`src/rtl/sync_updown_counter.sv`:
```
// Up/down counter with a programmable terminal count, parallel load, and an optional
// saturating mode. A sticky flag records every wrap until the next load or reset.
module sync_updown_counter #(
  parameter int unsigned         WIDTH    = 4,
  parameter logic [WIDTH-1:0]    MAX      = {WIDTH{1'b1}},
  parameter bit                  SATURATE = 1'b0
) (
  input  logic             clk,
  input  logic             rst,
  input  logic             en,
  input  logic             up,
  input  logic             load,
  input  logic [WIDTH-1:0] load_val,
  output logic [WIDTH-1:0] out,
  output logic             tc,
  output logic             wrapped
);

  logic [WIDTH-1:0] count_reg;
  logic [WIDTH-1:0] count_next;
  logic             wrapped_reg;
  logic             wrapped_next;
  logic             at_top;
  logic             at_bottom;
  logic [WIDTH-1:0] load_clamped;

  assign at_top       = (count_reg == MAX);
  assign at_bottom    = (count_reg == '0);
  // Loads above the terminal count are clamped so out never exceeds MAX.
  assign load_clamped = (load_val > MAX) ? MAX : load_val;

  always_comb begin
    count_next   = count_reg;
    wrapped_next = wrapped_reg;
    if (load) begin
      count_next   = load_clamped;
      wrapped_next = 1'b0;
    end else if (en) begin
      if (up) begin
        if (!at_top) begin
          count_next = count_reg + WIDTH'(1);
        end else if (!SATURATE) begin
          count_next   = '0;
          wrapped_next = 1'b1;
        end
      end else begin
        if (!at_bottom) begin
          count_next = count_reg - WIDTH'(1);
        end else if (!SATURATE) begin
          count_next   = MAX;
          wrapped_next = 1'b1;
        end
      end
    end
  end

  always_ff @(posedge clk or negedge rst) begin
    if (!rst) begin
      count_reg   <= '0;
      wrapped_reg <= 1'b0;
    end else begin
      count_reg   <= count_next;
      wrapped_reg <= wrapped_next;
    end
  end

  assign out     = count_reg;
  assign wrapped = wrapped_reg;
  // Flags the step that is about to cross a boundary, before the edge happens.
  assign tc      = en & ~load & ((up & at_top) | (~up & at_bottom));

endmodule

```
`config.mk`:
```
export PLATFORM = ihp-sg13g2
export DESIGN_NAME = sync_updown_counter
export DESIGN_NICKNAME = d
export VERILOG_FILES = /design/src/rtl/sync_updown_counter.sv
export SDC_FILE = /design/constraint.sdc
export NUM_CORES = 1
export LEC_CHECK = 0
export ABC_AREA = 0
export BUFFER_PORTS_ARGS = -buffer_cell sg13g2_buf_2
export CAP_MARGIN = 20
export CORE_AREA = 18 18 81 84
export DETAILED_ROUTE_END_ITERATION = 10
export DIE_AREA = 0 0 99 102
export PLACE_DENSITY = 0.37
export SLEW_MARGIN = 0
export SYNTH_ARGS = -nofsm -noshare
export SYNTH_HDL_FRONTEND = slang
export SYNTH_SLANG_ARGS = --single-unit
```
`constraint.sdc`:
```
create_clock -name clk -period 2.18 [get_ports clk]
set_input_delay 0.109 -clock clk [delete_from_list [all_inputs] [get_ports clk]]
set_output_delay 0.109 -clock clk [all_outputs]
set_load 0.05 [all_outputs]
```
-- Word-level counts from Yosys, hierarchy flattened
Cells that the tools add are included.
- register bits after elaboration: 5
- output and inout bits: 6
- word-level logic and storage cells: 27
- add/subtract/negate cells: 2
- equal/unequal tests: 2
- mux-type cells: 10
- bitwise gates (word level): 7
- reduce and logical (&&, ||, !) cells: 4
- operators with widths (kind ; count):
    4-bit two-way mux ; 5
    1-bit two-way mux ; 5
    4-bit by 1-bit adder with 4-bit output (second input constant) ; 1
    1-bit bitwise AND ; 4
    4-bit == test (second input constant) ; 1
    4-bit zero test ; 1
    4-bit by 1-bit subtractor with 4-bit output (second input constant) ; 1
    3-bit by 1-bit inequality test with 1-bit output (second input constant) ; 1
    3-bit AND reduction ; 1
    3-bit nonzero test ; 1
    1-bit inverter ; 2
    2-bit nonzero test ; 1
    1-bit OR ; 1

-- Logic depth before layout (Yosys ltp)
Gate-level depths: netlist of the first run.
- depth after elaboration: 5
- depth in mapped cells: 4
- mapped depth without buffers: 4

-- Least setup slack after synthesis of the first run
Ideal clock, no wire load.
- path type: flip-flop to output port
- start: register count_reg[0], in the netlist out[0]
- end: output port tc
- data arrival time: 1.069 ns
- required time: 2.071 ns
- slack: 1.002 ns
- cell stages (with the launch flop): 5
- cell sequence: dfrbpq_1 > and4_1 > mux2_1 > nand2_1 > nor2_1
- cells in the longest elaborated chain, start to end: 4
- RTL lines (item ; RTL line ; RTL):
    start: declaration ; 19 ; logic [WIDTH-1:0] count_reg;
    start signal: assignment ; 62 ; count_reg <= count_next;
    4-bit == test or 4-bit zero test (tied branches) ; 27, 28 ;
    1-bit bitwise AND ; 70 ; assign tc = en & ~load & ((up & at_top) | (~up & at_bottom));
    1-bit OR * ; 70 ;
    1-bit bitwise AND * ; 70 ;
    end: declaration ; 15 ; output logic tc,
Every way passes the cells marked *; elsewhere a longest branch is shown, timed or not.

-- Worst setup path after layout of the first run
Ends and elaborated chain as after synthesis.

==> results of run 1 <==
==> power by group <==
group           total, W  internal, W  switching (W)
sequential      0.000147     0.000137     0.00000961
clock          0.0000541    0.0000284      0.0000255
combinational  0.0000593    0.0000237      0.0000355
total           0.000260     0.000189      0.0000707
==> critical path, cell delays in order, from the launching register on <==
cell and delay [ns]:
dfrbpq_1 0.24, nor4_2 0.19, mux2_1 0.13, nand2_1 0.08, nor2_1 0.07, buf_2 0.15
==> per-layer routing <==
metal   vias to the layer above  global-route usage  wire length (um)
Metal5                        -                   0                 0
Metal1                      143                   -                 -
Metal3                        0              0.0294               567
Metal4                        0                   0                 0
Metal2                      108              0.0494               624
==> final timing paths <==
kind,start,end,depth (start not counted)
max reg2reg,out[0],wrapped,4
max in group asynchronous,rst,wrapped,1
min,load_val[1],out[1],3
min reg2reg,wrapped,wrapped,2
max,out[0],tc,5
min in group asynchronous,rst,out[0],1
==> Yosys cell counts <==
master    number  area share
buf_1          1       0.014
nor3_1         1       0.017
mux2_1         2       0.069
and4_1         1       0.028
nand2_1        5       0.069
o21ai_1        5       0.087
a21oi_1        1       0.017
dfrbpq_1       5        0.47
xnor2_1        3       0.083
xor2_1         2       0.056
and3_1         1       0.024
nor2_1         1       0.014
inv_1          1       0.010
nor4_2         1       0.042
==> through the flow <==
step / setup slack, ns / cell area (um^2) / cells / utilization / total power (W)
6_report: 1.06 / 682 / 48 / 0.170 / 0.000260
5_1_grt: 0.970 / 682 / 48 / 0.170 / 0.000276
4_1_cts: 1.04 / 682 / 48 / 0.170 / 0.000263
3_5_place_dp: 1.22 / 650 / 44 / 0.162 / 0.000208
3_3_place_gp: 1.22 / 650 / 44 / 0.162 / 0.000209
2_1_floorplan: 1.00 / 523 / 30 / - / 0.000187
==> cell type report <==
type,count,area [um^2],share of cell area
flip-flops and latches,5,245,0.359
inverters,1,5.44,0.00798
clock buffers,3,27.2,0.0399
repair buffers,15,134,0.197
multi-input cells,23,265,0.388
clock inverters,1,5.44,0.00798
==> placed cells by master, fill, tap and decap left out, types with 2 or more instances in the layout <==
master	count
buf_2	17
nand2_1	5
o21ai_1	5
dfrbpq_1	5
xnor2_1	3
mux2_1	2
inv_1	2
xor2_1	2
==> cell families (layout without fill, tap and decap cells) <==
family          Yosys count  count (layout)  share of synthesized area
xor+xnor                  5               5                      0.139
compound gates            6               6                      0.104
simple gates             10              10                      0.194
flops                     5               5                      0.469
mux                       2               2                     0.0694
buf+inv                   2              20                     0.0243
==> reports/metrics.cfg, run 1 <==
[detailed_routing]
totalWireLength_um = 1190
drt_first_pass_iters = 2
drt_iter0_drc = 7
detail_route.wl_per_cell_um = 24.8
antenna_left = 0
vias_per_cell = 5.23
via_count = 251
remaining_drc_errors = 0

[worst_setup_path]
critPathLaunchType = register
timing.reg2reg.setup_slack_ns = 1.33
worstPathMaxFanout = 7
crit_type = reg2out
critPathCaptureType = primary output
crit_required_ns = 2.07
critPathArrivalTime_ns = 1.01

[grt]
antenna_found_initial = 0
grt_usage = 0.0192
grt_start_max_net_pins = 9
grt-ovfl-total = 0
grt_pass1_wl_um = 1770
grt_pass1_vias = 269

[floorplanning]
nWellTaps = 0
die_w_um = 99
std_cell_rows = 17
pin_count = 15
die_area_um2 = 10100
core_um2 = 4010
start_util = 0.130
die_h_um = 102

[synth]
yosysWarnings = 1
syn-num-nets = 39
ys_types = 14
ys_seq_area_frac = 0.469
synth-seq-cells = 5
netlist_area_um2 = 523
synth_cells = 30
synth.avg_cell_area_um2 = 17.4

[power]
max-vdd-ir-drop_mv = 1.05
cellLeakagePower_nw = 207
p_per_area_nw_per_um2 = 381

[cts]
cts.clk_slew.worst_paths_ns = 0.04
hold_buffers = 0
cts_buffers = 3
postCtsResizedCells = 0
clockBufferDepth = 2
insertion_delay_ns = 0.15
cts.sinks = 5
cts_tree = built
h-tree-depth = 1
postCtsSetupBuffers = 0
root_buffer = buf_2

[timing]
slew_headroom = 0.937
skew_ns = 0.00126
rsz0062_at_grt = false
hold_viol_final = 0
period_minus_slack_ns = 1.12
hold_ws_ns = 0.122
tightest_slew_ns = 0.158
period_share = 0.513
fmax_mhz = 894
maxSlewViolCount = 0
setup_viol = 0
tns_ns = 0
drv_fanout = 0

[hold_path]
hold_path_class = in2reg

[finish]
syn_to_final_growth_pct = 30.6
drive_gt1_frac = 0.375
n_antenna_cell = 0
nets = 58
largest_reg_flops = 4
fillers = 309

[place]
io_buffers = 14
gp_congestion = 0.472

[status]
outcome = finished, final reports clean

[flow_run]
maxCapViolations = 0

No activity file was read; power rests on OpenSTA's default activity.
==> run 2, diff against run 1 <==
--- a/config.mk
+++ b/config.mk
@@ -11,7 +11,7 @@
 export CORE_AREA = 18 18 81 84
 export DETAILED_ROUTE_END_ITERATION = 10
 export DIE_AREA = 0 0 99 102
-export PLACE_DENSITY = 0.37
+export PLACE_DENSITY = 0.38
 export SLEW_MARGIN = 0
 export SYNTH_ARGS = -nofsm -noshare
 export SYNTH_HDL_FRONTEND = slang
==> constraint.sdc (replaced) <==
create_clock -name clk -period 1 [get_ports clk]
set_input_delay 0.05 -clock clk [delete_from_list [all_inputs] [get_ports clk]]
set_output_delay 0.05 -clock clk [all_outputs]
set_load 0.05 [all_outputs]
==> run 2 against run 1 <==
Effect of this change:
- power is 130% higher
- worst setup slack worse by 0.99 ns
- clock skew is 0.0018 ns higher
- wire length is 5.5% higher
- highest routed layer unchanged
- largest power group unchanged
- count of clock-buffer cells in the layout stayed put
- final area is 14% higher
==> reports/metrics.cfg, run 2 (synthesized netlist as in run 1, its figures left out) <==
[worst_setup_path]
timing.critical_path.buf_inv = 1
r2r-end = out[3]
crit_type = reg2out
critPathCaptureType = primary output
crit_required_ns = 0.95
slowest_delay_ns = 0.20
worstPathMaxFanout = 5
ff2ff_path_depth = 5
cp_slowest_cell = dfrbpq_2
critPathArrivalTime_ns = 0.88
critPathLaunchType = register
path_cells = nor4_2 -> mux2_1 -> nand2_2 -> nor2_2 -> buf_8
timing.reg2reg.setup_slack_ns = 0.14
crit_family = simple AND/OR/NAND/NOR gates
r2r_start = out[1]

[power]
max-vdd-ir-drop_mv = 7.35
power_w = 0.000590
cellLeakagePower_nw = 202
p_per_area_nw_per_um2 = 762

[detailed_routing]
antenna_left = 0
drt_first_pass_iters = 2
wl_metal2_um = 647
detail_route.wl_per_cell_um = 22.1
totalWireLength_um = 1260
vias_per_cell = 4.95
dr_wl_metal4_um = 0
remaining_drc_errors = 0
drt_iter0_drc = 7
metal3_length_um = 611
via_count = 282

[timing]
skew_ns = 0.00301
period_share = 0.929
hold_viol_final = 0
hold_ws_ns = 0.0645
fmax_mhz = 1080
drv_fanout = 0
slew_headroom = 0.951
period_minus_slack_ns = 0.929
setup_viol = 0
rsz0062_at_grt = true
tightest_slew_ns = 0.123
maxSlewViolCount = 0

[finish]
n_antenna_cell = 0
drive_gt1_frac = 0.404
layout_common_cells = 16 x buf_2, 10 x buf_1, 5 x o21ai_1
mostFrequentLayoutCell = buf_2
largest_reg_flops = 4
nets = 67
syn_to_final_growth_pct = 48.3

[cts]
cts.sinks = 5
insertion_delay_ns = 0.15
h-tree-depth = 1
cts_tree = built
root_buffer = buf_2
cts.clk_slew.worst_paths_ns = 0.04
clockBufferDepth = 2
cts_buffers = 3

[floorplanning]
die_h_um = 102
nWellTaps = 0
std_cell_rows = 17
start_util = 0.130
die_w_um = 99
pin_count = 15
die_area_um2 = 10100
core_um2 = 4010

[flow_run]
maxCapViolations = 0

[hold_path]
hp-start = load_val[0]
holdPathStages = 3
hold_path_class = in2reg
min_to = out[0]

[grt]
grt_pass1_vias = 286
grt_usage = 0.0198
grt_start_max_net_pins = 8
grt-ovfl-total = 0
antenna_found_initial = 0
grt_pass1_wl_um = 1900

[place]
gp_congestion = 0.466
io_buffers = 14
dp_hpwl_um = 995

[status]
outcome = finished, final reports clean

[run 2: stage by stage]
step	TNS [ns]	worst slack [ns]	area, um^2	util	cells
2_1_floorplan	0	0.00782	526	-	30
4_1_cts	0	0.0105	713	0.178	49
3_5_place_dp	0	0.0938	653	0.163	44
6_report	0	0.0708	775	0.193	57
5_1_grt	-0.00505	-0.00505	775	0.193	57
3_3_place_gp	0	0.102	653	0.163	44
[run 2: area by class of cell]
cell class / instances / area [um^2]
Fill cell: 312 / 3240
Timing Repair Buffer: 24 / 214
Sequential cell: 5 / 250
Clock buffer: 3 / 27.2
Inverter: 1 / 5.44
Multi-Input combinational cell: 23 / 272
Clock inverter: 1 / 5.44
[run 2: report_power, final]
| group | switching (W) | internal, W | total (W) |
|---|---|---|---|
| clock network | 0.0000542 | 0.0000619 | 0.000116 |
| registers | 0.0000177 | 0.000304 | 0.000321 |
| logic | 0.0000867 | 0.0000661 | 0.000153 |
[run 2: how the worst max path moves through the flow]
stage / to / slack [ns] / startpoint / depth (start not counted)
5_1_grt: tc / -0.005 / out[1] / 5
6_report: tc / 0.07 / out[1] / 5
3_3_place_gp: tc / 0.10 / out[0] / 5
2_1_floorplan: tc / 0.008 / out[0] / 4
4_1_cts: tc / 0.01 / out[1] / 5
3_5_place_dp: tc / 0.09 / out[0] / 5
[run 2: worst min-delay path, delay by kind of cell]
| family | cells | cell delay (ns) |
|---|---|---|
| compound gates | 1 | 0.04 |
| buf+inv | 1 | 0.06 |
| simple gates | 1 | 0.04 |
[run 2: metal layers]
layer   global-route usage  share of wire  up-vias
Metal2              0.0522           0.51      121
Metal5                   0              0        -
Metal3              0.0294           0.49        0
Metal4                   0              0        0
Metal1                   -              -      161
[run 2: repair_timing]
item,CTS,global route
setup buffers,1,9
gates resized for setup,5,1
setup endpoints to repair,1,1
hold buffers,0,0
pin swaps,1,5
